===== config.mk =====
export PLATFORM = ihp-sg13g2
export DESIGN_NAME = int_pipe_ctrl
export DESIGN_NICKNAME = d
export VERILOG_FILES = /design/src/rtl/int_pipe_ctrl.sv
export SDC_FILE = /design/constraint.sdc
export NUM_CORES = 1
export LEC_CHECK = 0
export ABC_CLOCK_PERIOD_IN_PS = 1240
export BUFFER_PORTS_ARGS = -buffer_cell sg13g2_buf_2
export CAP_MARGIN = 20
export CORE_MARGIN = 25
export CORE_UTILIZATION = 45
export CTS_CLUSTER_DIAMETER = 80
export DETAILED_ROUTE_END_ITERATION = 8
export GPL_TIMING_DRIVEN = 1
export HOLD_SLACK_MARGIN = 0.06
export PLACE_DENSITY = 0.88
export SYNTH_ARGS = -nofsm -noshare
export SYNTH_HDL_FRONTEND = slang
export SYNTH_SLANG_ARGS = --single-unit

===== constraint.sdc =====
create_clock -name clk -period 1.24 [get_ports clk]
set_input_delay 0.186 -clock clk [delete_from_list [all_inputs] [get_ports clk]]
set_output_delay 0.186 -clock clk [all_outputs]
set_load 0.05 [all_outputs]

===== src/rtl/int_pipe_ctrl.sv =====
// Pipeline sequencer: load-use stalls, interrupt accept/drain/vector, ERET return.
module int_pipe_ctrl #(
  parameter logic [31:0] VECTOR_ADDR  = 32'h0000_0008,
  parameter int unsigned DRAIN_CYCLES = 3
) (
  input  logic        clk,
  input  logic        rst,
  input  logic [4:0]  id_rs,
  input  logic [4:0]  id_rt,
  input  logic        id_use_rs,
  input  logic        id_use_rt,
  input  logic [4:0]  exe_rn,
  input  logic        exe_wreg,
  input  logic        exe_m2reg,
  input  logic [31:0] id_pc,
  input  logic        id_in_dslot,
  input  logic        id_eret,
  input  logic        intr,
  input  logic        ie,
  output logic        stall,
  output logic        id_flush,
  output logic        if_flush,
  output logic [1:0]  pc_sel,
  output logic [31:0] epc,
  output logic        ie_clr,
  output logic        ie_set,
  output logic        busy
);

  localparam int unsigned CNT_W = 3;
  localparam logic [CNT_W-1:0] CNT_INIT = CNT_W'(DRAIN_CYCLES - 1);

  localparam logic [1:0] PC_NORMAL = 2'b00;
  localparam logic [1:0] PC_VECTOR = 2'b01;
  localparam logic [1:0] PC_EPC    = 2'b10;

  typedef enum logic [1:0] {
    RUN    = 2'b00,
    DRAIN  = 2'b01,
    VECTOR = 2'b10
  } state_t;

  // Elaboration-time parameter sanity: counter range and word-aligned vector.
  if (DRAIN_CYCLES < 1 || DRAIN_CYCLES > 7) begin : g_bad_drain
    $error("int_pipe_ctrl: DRAIN_CYCLES must be 1..7");
  end
  if (VECTOR_ADDR[1:0] != 2'b00) begin : g_bad_vector
    $error("int_pipe_ctrl: VECTOR_ADDR must be word aligned");
  end

  state_t           state, state_d;
  logic [CNT_W-1:0] cnt, cnt_d;
  logic [31:0]      epc_d;
  logic             pend, pend_d;
  logic             intr_q;
  logic             intr_edge;
  logic             lu;
  logic             acc;

  // Load-use hazard: EXE load result needed by ID, which forwarding cannot supply.
  assign lu = exe_wreg & exe_m2reg & (exe_rn != 5'd0) &
              ((id_use_rs & (exe_rn == id_rs)) | (id_use_rt & (exe_rn == id_rt)));

  // Interrupt is taken only at a clean instruction boundary in RUN.
  assign intr_edge = intr & ~intr_q;
  assign acc       = (state == RUN) & pend & ie & ~lu & ~id_in_dslot & ~id_eret;
  assign busy      = (state != RUN);

  // A fresh edge arriving in the accept cycle survives the clear.
  assign pend_d = acc ? intr_edge : (pend | intr_edge);

  // State, counter, saved PC and interrupt-edge tracking.
  always_ff @(posedge clk or posedge rst) begin
    if (rst) begin
      state  <= RUN;
      cnt    <= '0;
      epc    <= '0;
      pend   <= 1'b0;
      intr_q <= 1'b0;
    end else begin
      state  <= state_d;
      cnt    <= cnt_d;
      epc    <= epc_d;
      pend   <= pend_d;
      intr_q <= intr;
    end
  end

  // Next-state and pipeline control decode.
  always_comb begin
    state_d  = state;
    cnt_d    = cnt;
    epc_d    = epc;
    stall    = 1'b0;
    id_flush = 1'b0;
    if_flush = 1'b0;
    pc_sel   = PC_NORMAL;
    ie_clr   = 1'b0;
    ie_set   = 1'b0;
    case (state)
      RUN: begin
        if (lu) begin
          stall    = 1'b1;
          id_flush = 1'b1;
        end else if (id_eret) begin
          pc_sel   = PC_EPC;
          if_flush = 1'b1;
          id_flush = 1'b1;
          ie_set   = 1'b1;
        end else if (acc) begin
          stall    = 1'b1;
          id_flush = 1'b1;
          epc_d    = id_pc;
          cnt_d    = CNT_INIT;
          state_d  = DRAIN;
        end
      end
      DRAIN: begin
        stall    = 1'b1;
        id_flush = 1'b1;
        if (cnt == '0) begin
          state_d = VECTOR;
        end else begin
          cnt_d = cnt - CNT_W'(1);
        end
      end
      VECTOR: begin
        pc_sel   = PC_VECTOR;
        if_flush = 1'b1;
        id_flush = 1'b1;
        ie_clr   = 1'b1;
        state_d  = RUN;
      end
      default: state_d = RUN;
    endcase
  end

endmodule


Yosys cells after proc, flatten, opt, wreduce, memory -nomap -nowiden
Cells that the tools add are included.
Widths: inputs -> output; s select.
{"block": "op_classes", "add_sub_neg": 1, "eq_ne": 9, "muxes": 26, "bitwise_logic": 17, "n_reduce_logical": 9}
{"operator": "$mux 2", "n": 6}
{"operator": "$mux 3", "n": 4}
{"operator": "$and 1x1->1", "n": 11}
{"operator": "$eq 5x5->1", "n": 2}
{"operator": "$mux 1", "n": 10}
{"operator": "$ne 2x2->1 const B", "n": 5}
{"operator": "$pmux 2 s2", "n": 2}
{"operator": "$reduce_and 4->1", "n": 2}
{"operator": "$pmux 1 s2", "n": 3}
{"operator": "$pmux 3 s2", "n": 1}
{"operator": "$reduce_and 5->1", "n": 1}
{"operator": "$reduce_bool 5->1", "n": 1}
{"operator": "$not 1->1", "n": 4}
{"operator": "$reduce_bool 2->1", "n": 2}
{"operator": "$logic_not 3->1", "n": 1}
{"operator": "$sub 3x1->3 const B", "n": 1}
{"operator": "$eq 2x1->1 const B", "n": 1}
{"operator": "$eq 2x2->1 const B", "n": 1}
{"operator": "$logic_not 2->1", "n": 1}
{"operator": "$or 1x1->1", "n": 2}
{"operator": "$reduce_or 2->1", "n": 1}
{"block": "totals", "regBits": 39, "out_inout_bits": 40, "word_cells": 67}

Depth between registers and ports, before layout
Gate-level depths: netlist of the first run.
{"block": "logic_depth", "depth_word": 12, "ltp_mapped": 7, "depth_no_buf": 5}

Worst setup path before layout of the first run
OpenSTA, ideal clock, no wires.
{"block": "synth_path", "path_kind": "input-to-output", "startpoint": "input port id_rt[4]", "endpoint": "output port pc_sel[1]", "arrival_time_ns": 1.079, "required_time_ns": 1.054, "path_slack_ns": -0.025, "cell_stages": 6, "cell_sequence": "xor2_1 > nor4_2 > a22oi_1 > or2_2 > and2_1 > buf_1"}
{"block": "synth_between", "elab_chain_len": 6}
{"element": "start: declaration", "line_no": "9", "rtl": "input logic [4:0] id_rt,"}
{"element": "$eq 5x5->1", "line_no": "62", "rtl": "((id_use_rs & (exe_rn == id_rs)) | (id_use_rt & (exe_rn == id_rt)));"}
{"element": "$and 1x1->1", "line_no": "62"}
{"element": "$or 1x1->1", "line_no": "62"}
{"element": "$and 1x1->1", "line_no": "61", "rtl": "assign lu = exe_wreg & exe_m2reg & (exe_rn != 5'd0) &"}
{"element": "$mux 2", "line_no": "102", "rtl": "if (lu) begin"}
{"element": "$pmux 2 s2", "line_no": "100", "rtl": "case (state)"}
{"element": "end: declaration", "line_no": "23", "rtl": "output logic [1:0] pc_sel,"}
Every way passes these cells.

Worst setup path in the final report of the first run
{"block": "layout_path", "startpoint": "input port exe_rn[3]", "endpoint": "output port id_flush"}
{"block": "layout_between", "elab_chain_len": 12, "word_cells_on_any_way": 16, "classes_between": "2 x eq/ne; 4 x mux; 9 x bitwise; 1 x reduce/logical"}
{"element": "start: declaration", "line_no": "12", "rtl": "input logic [4:0] exe_rn,"}
{"element": "$eq 5x5->1", "line_no": "62"}
{"element": "$and 1x1->1", "line_no": "62"}
{"element": "$or 1x1->1", "line_no": "62"}
{"element": "$and 1x1->1 *", "line_no": "61"}
{"element": "$not 1->1 (no line)"}
{"element": "$and 1x1->1 (3 in a row)", "line_no": "66", "rtl": "assign acc = (state == RUN) & pend & ie & ~lu & ~id_in_dslot & ~id_eret;"}
{"element": "$mux 1", "line_no": "110", "rtl": "end else if (acc) begin"}
{"element": "$mux 1", "line_no": "105", "rtl": "end else if (id_eret) begin"}
{"element": "$mux 1 *", "line_no": "102"}
{"element": "$pmux 1 s2 *", "line_no": "100"}
{"element": "end: declaration", "line_no": "21", "rtl": "output logic id_flush,"}
Every way passes the cells marked *; elsewhere a longest branch is shown, timed or not.

==> results of run 1 <==
==> cell type report <==
type	instances	area (sq um)
multi-input cells	79	1152
clock inverters	1	5.443
flip-flops and latches	39	1914
fillers	311	2339
clock buffers	9	130.6
inverters	2	10.89
repair buffers	122	1433
==> sequential cells by signal, summed over array words and instances, names as in the netlist <==
name,cells
epc,32
intr_q,1
state,2
cnt,3
pend,1
==> stage by stage <==
stage | total power [mW] | util | hold WS (ps) | cell area (sq um) | setup slack (ps)
after floorplan | 4.183 | - | 218.2 | 3224 | 7.663
after global routing | 5.747 | 0.6652 | 136.4 | 4647 | -92.68
after detailed placement | 4.883 | 0.5956 | 263.6 | 4160 | -172.7
after CTS | 5.463 | 0.6252 | 146.8 | 4367 | -0.2623
final | 5.514 | 0.6652 | 155.4 | 4647 | -41.14
after global placement | 4.840 | 0.5956 | 259.8 | 4160 | -102.3
==> path summary, 6_finish.rpt <==
kind                            startpoint  cells past startpoint        to  slack (ps)
worst max-delay path             exe_rn[3]                      7  id_flush         -40
worst min-delay path              id_pc[2]                      2    epc[2]         160
worst max register to register    state[1]                      8   epc[29]          50
worst min register to register      cnt[2]                      1  state[1]         270
max in group asynchronous              rst                      3   epc[11]         620
min in group asynchronous              rst                      2    epc[4]         340
==> critical path, cell delays in order <==
cell and delay, ps:
buf_4 70, xor2_1 100, nor4_2 170, a22oi_1 130, or2_2 190, a22oi_1 130
buf_8 120
==> cells by family (layout without fill, tap and decap cells) <==
kind of cell    Yosys count  in the layout
xor+xnor                 11             11
simple gates             28             28
buf+inv                   8            134
compound gates            8              8
flops                    39             39
mux                      32             32
==> per-layer routing <==
metal,wire (um),share of wire,vias to the layer above
Metal4,54,0.0069,0
Metal2,4111,0.52,597
Metal3,3669,0.47,14
Metal5,0,0,-
Metal1,-,-,724
==> synthesized netlist by cell type, drive strengths merged <==
master | n | area, sq um
dfrbpq | 39 | 1911
or2 | 2 | 19.96
or3 | 1 | 12.70
o21ai | 1 | 9.072
nor2 | 5 | 36.29
inv | 2 | 10.89
nor3 | 3 | 34.47
nand2 | 1 | 7.258
xnor2 | 3 | 43.55
a22oi | 2 | 21.70
xor2 | 8 | 116.1
nor4 | 3 | 54.43
nor2b | 3 | 27.22
a21o | 3 | 38.10
a21oi | 2 | 18.14
nand3 | 2 | 18.14
nand2b | 2 | 18.14
mux2 | 32 | 593.3
buf | 6 | 174.2
and2 | 5 | 45.36
and3 | 1 | 12.70
==> power by group through the flow <==
stage	Sequential (mW)	Combinational [mW]	Clock [mW]
detailed placement	2.70	2.18	0
global placement	2.69	2.15	0
global route	2.73	2.44	0.577
CTS	2.70	2.23	0.536
finish	2.68	2.31	0.519
floorplan	3.50	0.686	0
==> repair_timing <==
item,in CTS,in global routing
cloned,0,0
setup endpoints to repair,3,30
setup buffers,1,9
hold buffers,1,0
gates resized for setup,9,18
pin swaps,4,13
hold endpoints to repair,1,0
==> impl_metrics.env, run 1 <==
export IMPL_yosys_warnings=1
export IMPL_core_region_area_sq_mm=0.006985
export IMPL_vias=1335
export IMPL_die_width_um=134.6
export IMPL_switching_share=0.3387
export IMPL_nets=310
export IMPL_slew_headroom=0.9126
export IMPL_final_cell_mix="buf_2, dfrbpq_1, mux2_1"
export IMPL_cp_required_ps=1050
export IMPL_tritoncts="done"
export IMPL_drc=0
export IMPL_seq_power_share=0.487
export IMPL_fmax_mhz=780.6
export IMPL_synth_xor_area_frac=0.04955
export IMPL_final_common_cell="buf_2"
export IMPL_tns_ps=-58.35
export IMPL_cp_start_kind="input port"
export IMPL_drv_fanout=0
export IMPL_clock_sinks=39
export IMPL_switchingPower_mw=1.867
export IMPL_failed_checks="negative setup slack"
export IMPL_ir_drop_mv=8.844
export IMPL_start_util=0.4613
export IMPL_final_cells=252
export IMPL_drv_slew=0
export IMPL_initialDrtViolationCount=47
export IMPL_path_class="input port to output port"
export IMPL_antenna_found_initial=0
export IMPL_taps=0
export IMPL_gp_congestion=0.6136
export IMPL_grt_max_degree=9
export IMPL_drt_total_wl_um=7836
export IMPL_grt_util_metal2=0.1327
export IMPL_grt_busiest_layer="Metal2"
export IMPL_synth_compound_area_frac=0.02700
export IMPL_postSynthCellCount=126
export IMPL_synth_area_mux_share=0.1841
export IMPL_skew_ps=0.9043
export IMPL_die_y_um=134.6
export IMPL_h_tree_depth=3
export IMPL_clock_latency_ps=220
export IMPL_netlist_area_sq_mm=0.003222
export IMPL_via_per_inst=5.298
export IMPL_clk_path_buf_depth=2
export IMPL_antennaDiodeCount=0
export IMPL_routedWlPerCell_um=31.10
export IMPL_finalHoldViolations=0
export IMPL_use_metal4=0
export IMPL_fin_crit_sh=1.033
export IMPL_dr_pass1_iters=4
export IMPL_dpl_cell_count=231
export IMPL_status="complete, but fails checks"
export IMPL_num_rows=22
export IMPL_cts_made_buffers=9
export IMPL_power_density_mw_per_mm2=1187
export IMPL_leakage_nw=191.3
export IMPL_areaGrowthSynthToFinish_pct=44.20
export IMPL_pwr_share_comb=0.419
export IMPL_path_clk_slew_ps=40
export IMPL_ant_nets=0
export IMPL_avgSynthCellArea_sq_um=25.57
export IMPL_min_path_type="input port to flip-flop"
export IMPL_ys_seq_area_frac=0.5929
export IMPL_worst_pin_slew_ps=219.2
export IMPL_p_int_mw=3.646
export IMPL_end_kind="output port"
export IMPL_use_metal3=0.09588
export IMPL_p_clk_frac=0.094
export IMPL_ys_ff_latch=39
export IMPL_fin_crit_ps=1281
export IMPL_synth_comb_area_leader="multiplexers"
export IMPL_first_global_vias=1433
export IMPL_detailed_place_hpwl_um=6503
export IMPL_synth_simple_gate_area_frac=0.08897
export IMPL_worst_slack_ps=-41.14
export IMPL_cap_violations=0
export IMPL_crit_arrival_ps=1100
export IMPL_crit_fanout=4
export IMPL_grt_pass1_wl_um=10620
export IMPL_syn_nets=183
export IMPL_final_layout_size_suffix_gt1_frac=0.5357
export IMPL_grt_overflow=0
export IMPL_io_buffers=96
export IMPL_gr_usage_all_layers=0.05616
export IMPL_dieArea_sq_mm=0.01812
export IMPL_root_buffer="buf_4"
export IMPL_rsz0062_at_grt="yes"
export IMPL_yosysUniqueCellTypes=27
export IMPL_pin_count=97
export IMPL_setup_viol=2
(Power assumes the default switching activity.)
==> run 2: changes to the inputs <==
--- a/config.mk
+++ b/config.mk
@@ -6,7 +6,7 @@
 export NUM_CORES = 1
 export LEC_CHECK = 0
 export ABC_CLOCK_PERIOD_IN_PS = 1240
-export BUFFER_PORTS_ARGS = -buffer_cell sg13g2_buf_2
+export BUFFER_PORTS_ARGS = -buffer_cell sg13g2_buf_4
 export CAP_MARGIN = 20
 export CORE_MARGIN = 25
 export CORE_UTILIZATION = 45
==> run 2 against run 1 <==
Net effect:
- the run now ends clean
- count of clock-buffer cells in the layout unchanged
- combinational power increased by 8%
- sequential cell count unchanged
- die area unchanged
- sequential share of layout area fell by 2.2 points
- register-to-register slack better by 40 ps
- utilization up 3.8 points
- clock power increased by 0.8%
- final cell count decreased by 1.6%
- via count down 4.7%
- sequential power about the same
- global-route usage is 0.13 points higher
- largest cell class unchanged
- largest power group unchanged
==> impl_metrics.env, run 2 (same netlist as run 1, synthesis figures left out) <==
export IMPL_root_buffer="buf_4"
export IMPL_whs_ps=150.7
export IMPL_pin_count=97
export IMPL_clock_sinks=39
export IMPL_cp_start_kind="input port"
export IMPL_place_worst_setup_slack_ps=-104.8
export IMPL_die_y_um=134.6
export IMPL_worst_pin_slew_ps=217.9
export IMPL_first_global_vias=1389
export IMPL_finalHoldViolations=0
export IMPL_dr_pass1_iters=4
export IMPL_final_layout_size_suffix_gt1_frac=0.5202
export IMPL_cp_top_family="simple AND/OR/NAND/NOR gates"
export IMPL_whs_path_depth=2
export IMPL_die_width_um=134.6
export IMPL_worst_slack_ps=30.62
export IMPL_skew_ps=3.675
export IMPL_grt_max_degree=9
export IMPL_drt_metal2_wl_um=3696
export IMPL_hold_end="epc[0]"
export IMPL_grt_overflow=0
export IMPL_via_per_inst=5.129
export IMPL_route_metal4_wl_um=14
export IMPL_gp_congestion=0.6159
export IMPL_drv_fanout=0
export IMPL_final_cell_mix="buf_4, dfrbpq_1, mux2_1"
export IMPL_stdcell_area_sq_mm=0.004912
export IMPL_drt_total_wl_um=7469
export IMPL_core_region_area_sq_mm=0.006985
export IMPL_taps=0
export IMPL_io_buffers=96
export IMPL_cap_violations=0
export IMPL_vias=1272
export IMPL_min_path_type="input port to flip-flop"
export IMPL_fin_crit_sh=0.9753
export IMPL_largest_reg_flops=32
export IMPL_cp_required_ps=1050
export IMPL_path_class="input port to output port"
export IMPL_h_tree_depth=3
export IMPL_start_util=0.4613
export IMPL_utilization=0.7031
export IMPL_path_clk_slew_ps=40
export IMPL_rr_endpoint="epc[8]"
export IMPL_routedWlPerCell_um=30.12
export IMPL_rsz0062_at_grt="yes"
export IMPL_fin_crit_ps=1209
export IMPL_min_delay_start="id_pc[0]"
export IMPL_ff2ff_setup_slack_ps=90
export IMPL_dpl_cell_area_sq_mm=0.004627
export IMPL_nets=306
export IMPL_tns_ps=0
export IMPL_final_cells=248
export IMPL_top_regs="epc x32, cnt x3, state x2"
export IMPL_power_density_mw_per_mm2=1165
export IMPL_n_fill_cell=304
export IMPL_antenna_found_initial=0
export IMPL_slew_headroom=0.9131
export IMPL_leakage_nw=180.4
export IMPL_num_rows=22
export IMPL_cts_made_buffers=9
export IMPL_areaGrowthSynthToFinish_pct=52.42
export IMPL_end_kind="output port"
export IMPL_crit_arrival_ps=1020
export IMPL_initialDrtViolationCount=65
export IMPL_p_total_mw=5.721
export IMPL_drc=0
export IMPL_r2r_cells=8
export IMPL_ir_drop_mv=14.45
export IMPL_tritoncts="done"
export IMPL_clock_latency_ps=220
export IMPL_fmax_mhz=826.9
export IMPL_detailed_place_hpwl_um=6522
export IMPL_clk_path_buf_depth=2
export IMPL_gr_usage_all_layers=0.05746
export IMPL_path_buf_inv=2
export IMPL_status="finished, final reports clean"
export IMPL_final_common_cell="buf_4"
export IMPL_path_cells="buf_16 > xor2_1 > nor4_2 > a22oi_1 > or2_2 > a22oi_1 > buf_8"
export IMPL_critPathSlowestCell="or2_2"
export IMPL_top_register="epc"
export IMPL_setup_viol=0
export IMPL_dpl_cell_count=234
export IMPL_path_common_cell="a22oi_1"
export IMPL_critPathMaxStageDelay_ps=170
export IMPL_dieArea_sq_mm=0.01812
export IMPL_wl_metal3_um=3758
export IMPL_grt_pass1_wl_um=10680
export IMPL_cp_startpoint="exe_rn[4]"
export IMPL_reg2reg_from="state[1]"
export IMPL_crit_fanout=4
export IMPL_ant_nets=0
export IMPL_antennaDiodeCount=0
export IMPL_drv_slew=0
## run 2: cell types whose count changed in the layout (fill, tap and decap cells not counted)
cell,before,now
buf_4,12,102
nor2_2,2,1
nor3_1,2,1
buf_16,3,1
buf_2,87,1
buf_1,13,15
buf_8,15,7
nor3_2,1,2
nor2_1,3,4
## run 2: power by group
group / internal, mW / switching (mW) / total [mW]
Combinational: 1.11 / 1.39 / 2.50
Sequential: 2.48 / 0.222 / 2.70
Clock: 0.268 / 0.256 / 0.523
## run 2: metal layers
| layer | share of wire | GRT usage | vias up |
|---|---|---|---|
| Metal5 | 0 | 0 | - |
| Metal4 | 0.0019 | 0 | 0 |
| Metal3 | 0.50 | 0.1004 | 4 |
| Metal2 | 0.49 | 0.1327 | 554 |
| Metal1 | - | - | 714 |
## run 2: worst max path at each step
stage	end	slack, ps	cells after the start
CTS	id_flush	5	6
finish	id_flush	30	7
global route	id_flush	-50	6
floorplan	pc_sel[1]	8	6
detailed placement	epc[8]	-100	8
global placement	epc[25]	-70	8
## run 2: cell type report
cell class / instances / area [sq um] / area share
Inverter: 2 / 10.89 / 0.002216
Timing Repair Buffer: 118 / 1695 / 0.3450
Clock inverter: 1 / 5.443 / 0.001108
Clock buffer: 9 / 130.6 / 0.02660
Sequential cell: 39 / 1914 / 0.3897
Multi-Input combinational cell: 79 / 1156 / 0.2353
## run 2: what timing repair did
action / CTS / global route
setup buffers: 2 / 1
pin swaps: 4 / 3
gates resized for setup: 7 / 8
hold endpoints to repair: 1 / 0
hold buffers: 1 / 0
setup endpoints to repair: 2 / 35
==> run 3: changes to the inputs <==
--- a/config.mk
+++ b/config.mk
@@ -8,6 +8,7 @@
 export ABC_CLOCK_PERIOD_IN_PS = 1240
 export BUFFER_PORTS_ARGS = -buffer_cell sg13g2_buf_4
 export CAP_MARGIN = 20
+export CORE_ASPECT_RATIO = 1.25
 export CORE_MARGIN = 25
 export CORE_UTILIZATION = 45
 export CTS_CLUSTER_DIAMETER = 80
==> run 3 against run 2 <==
Net effect:
- sequential cell count is the same
- utilization grew 1.7 points
- largest power group unchanged
- largest cell class unchanged
- via count grew 2.4%
==> impl_metrics.env, run 3 (same netlist as run 1, synthesis figures left out) <==
export IMPL_cp_start_kind="input port"
export IMPL_via_per_inst=5.297
export IMPL_cap_violations=0
export IMPL_p_total_mw=5.716
export IMPL_cp_required_ps=1050
export IMPL_drt_total_wl_um=7760
export IMPL_finalHoldViolations=0
export IMPL_io_buffers=96
export IMPL_initialDrtViolationCount=49
export IMPL_rsz0062_at_grt="yes"
export IMPL_status="finished, final reports clean"
export IMPL_seq_power_share=0.471
export IMPL_antenna_found_initial=0
export IMPL_antennaDiodeCount=0
export IMPL_pin_count=97
export IMPL_clk_path_buf_depth=2
export IMPL_routedWlPerCell_um=31.54
export IMPL_fmax_mhz=817.3
export IMPL_use_metal3=0.1127
export IMPL_grt_util_metal2=0.1281
export IMPL_h_tree_depth=3
export IMPL_first_global_vias=1480
export IMPL_power_density_mw_per_mm2=1169
export IMPL_setup_viol=0
export IMPL_path_class="input port to output port"
export IMPL_ant_nets=0
export IMPL_largest_reg_flops=32
export IMPL_clock_latency_ps=220
export IMPL_vias=1303
export IMPL_grt_busiest_layer="Metal2"
export IMPL_min_path_type="input port to flip-flop"
export IMPL_detailed_place_hpwl_um=6662
export IMPL_drv_fanout=0
export IMPL_hold_end="epc[22]"
export IMPL_switching_share=0.3274
export IMPL_grt_pass1_wl_um=11480
export IMPL_pwr_share_comb=0.437
export IMPL_reg2reg_from="state[1]"
export IMPL_dpl_cell_count=232
export IMPL_grt_max_degree=9
export IMPL_drc=0
export IMPL_ir_drop_mv=7.883
export IMPL_die_width_um=125.7
export IMPL_fin_crit_ps=1223
export IMPL_leakage_nw=166.6
export IMPL_ff2ff_setup_slack_ps=110
export IMPL_end_kind="output port"
export IMPL_die_y_um=144.6
export IMPL_final_cell_mix="buf_4, dfrbpq_1, mux2_1"
export IMPL_slew_headroom=0.9161
export IMPL_gr_usage_all_layers=0.06001
export IMPL_cts_made_buffers=9
export IMPL_worst_pin_slew_ps=210.4
export IMPL_grt_overflow=0
export IMPL_core_region_area_sq_mm=0.006793
export IMPL_rr_endpoint="epc[3]"
export IMPL_fin_crit_sh=0.9867
export IMPL_n_fill_cell=297
export IMPL_whs_path_depth=2
export IMPL_r2r_cells=8
export IMPL_nets=304
export IMPL_crit_fanout=4
export IMPL_root_buffer="buf_4"
export IMPL_num_rows=24
export IMPL_switchingPower_mw=1.871
export IMPL_dieArea_sq_mm=0.01818
export IMPL_use_metal4=0
export IMPL_drv_slew=0
export IMPL_crit_arrival_ps=1040
export IMPL_areaGrowthSynthToFinish_pct=51.75
export IMPL_skew_ps=1.984
export IMPL_min_delay_start="id_pc[22]"
export IMPL_whs_ps=153.4
export IMPL_path_clk_slew_ps=40
export IMPL_final_common_cell="buf_4"
export IMPL_final_cells=246
export IMPL_top_regs="epc x32, cnt x3, state x2"
export IMPL_final_layout_size_suffix_gt1_frac=0.5163
export IMPL_start_util=0.4744
export IMPL_dr_pass1_iters=4
export IMPL_clock_sinks=39
export IMPL_p_clk_frac=0.092
export IMPL_p_int_mw=3.844
export IMPL_taps=0
export IMPL_tritoncts="done"
export IMPL_gp_congestion=0.6208
export IMPL_top_register="epc"
==> run 3: worst max-delay path by stage <==
stage | startpoint | end | slack (ps) | cells past startpoint
2_1_floorplan | id_rt[4] | pc_sel[1] | 8 | 6
3_3_place_gp | exe_rn[4] | epc[9] | -50 | 8
3_5_place_dp | exe_rn[4] | epc[9] | -70 | 8
4_1_cts | exe_rn[1] | id_flush | 10 | 7
5_1_grt | exe_rn[4] | id_flush | -50 | 7
6_report | exe_rn[4] | id_flush | 20 | 7
==> run 3: critical path: stages <==
cell	delay, ps
buf_16	60
xor2_1	110
nor4_2	150
a22oi_1	110
or2_2	170
a22oi_1	130
buf_8	120
==> run 3: routing by layer <==
metal | vias up | routed length (um)
Metal2 | 581 | 3605
Metal3 | 10 | 4139
Metal1 | 710 | -
Metal5 | - | 2
Metal4 | 2 | 13
==> run 3: what timing repair did <==
item                                    in CTS  in global routing
setup buffers                                3                  1
gates resized for setup                      4                  6
hold buffers                                 1                  0
pin swaps                                    5                 10
endpoints found under the setup margin       5                 32
hold endpoints to repair                     1                  0
==> run 3: cell type report <==
cell class,instances,area (sq um),area share
clock buffers,9,130.6,0.02672
clock inverters,1,5.443,0.001113
inverters,2,10.89,0.002226
multi-input cells,79,1141,0.2334
flip-flops and latches,39,1914,0.3915
repair buffers,116,1687,0.3451
==> run 3: metrics by stage <==
step | area (sq um) | util | setup TNS (ps) | worst slack, ps
2_1_floorplan | 3224 | - | 0 | 7.663
3_3_place_gp | 4638 | 0.6827 | -1226 | -51.01
3_5_place_dp | 4638 | 0.6827 | -1719 | -71.96
4_1_cts | 4821 | 0.7097 | 0 | 11.38
5_1_grt | 4890 | 0.7198 | -84.74 | -47.19
6_report | 4890 | 0.7198 | 0 | 16.52
==> run 3: power groups by stage <==
stage | registers (mW) | clock network, mW | logic (mW)
floorplan | 3.50 | 0 | 0.686
global placement | 2.71 | 0 | 2.44
detailed placement | 2.72 | 0 | 2.47
CTS | 2.71 | 0.543 | 2.49
global route | 2.75 | 0.593 | 2.63
finish | 2.69 | 0.526 | 2.50
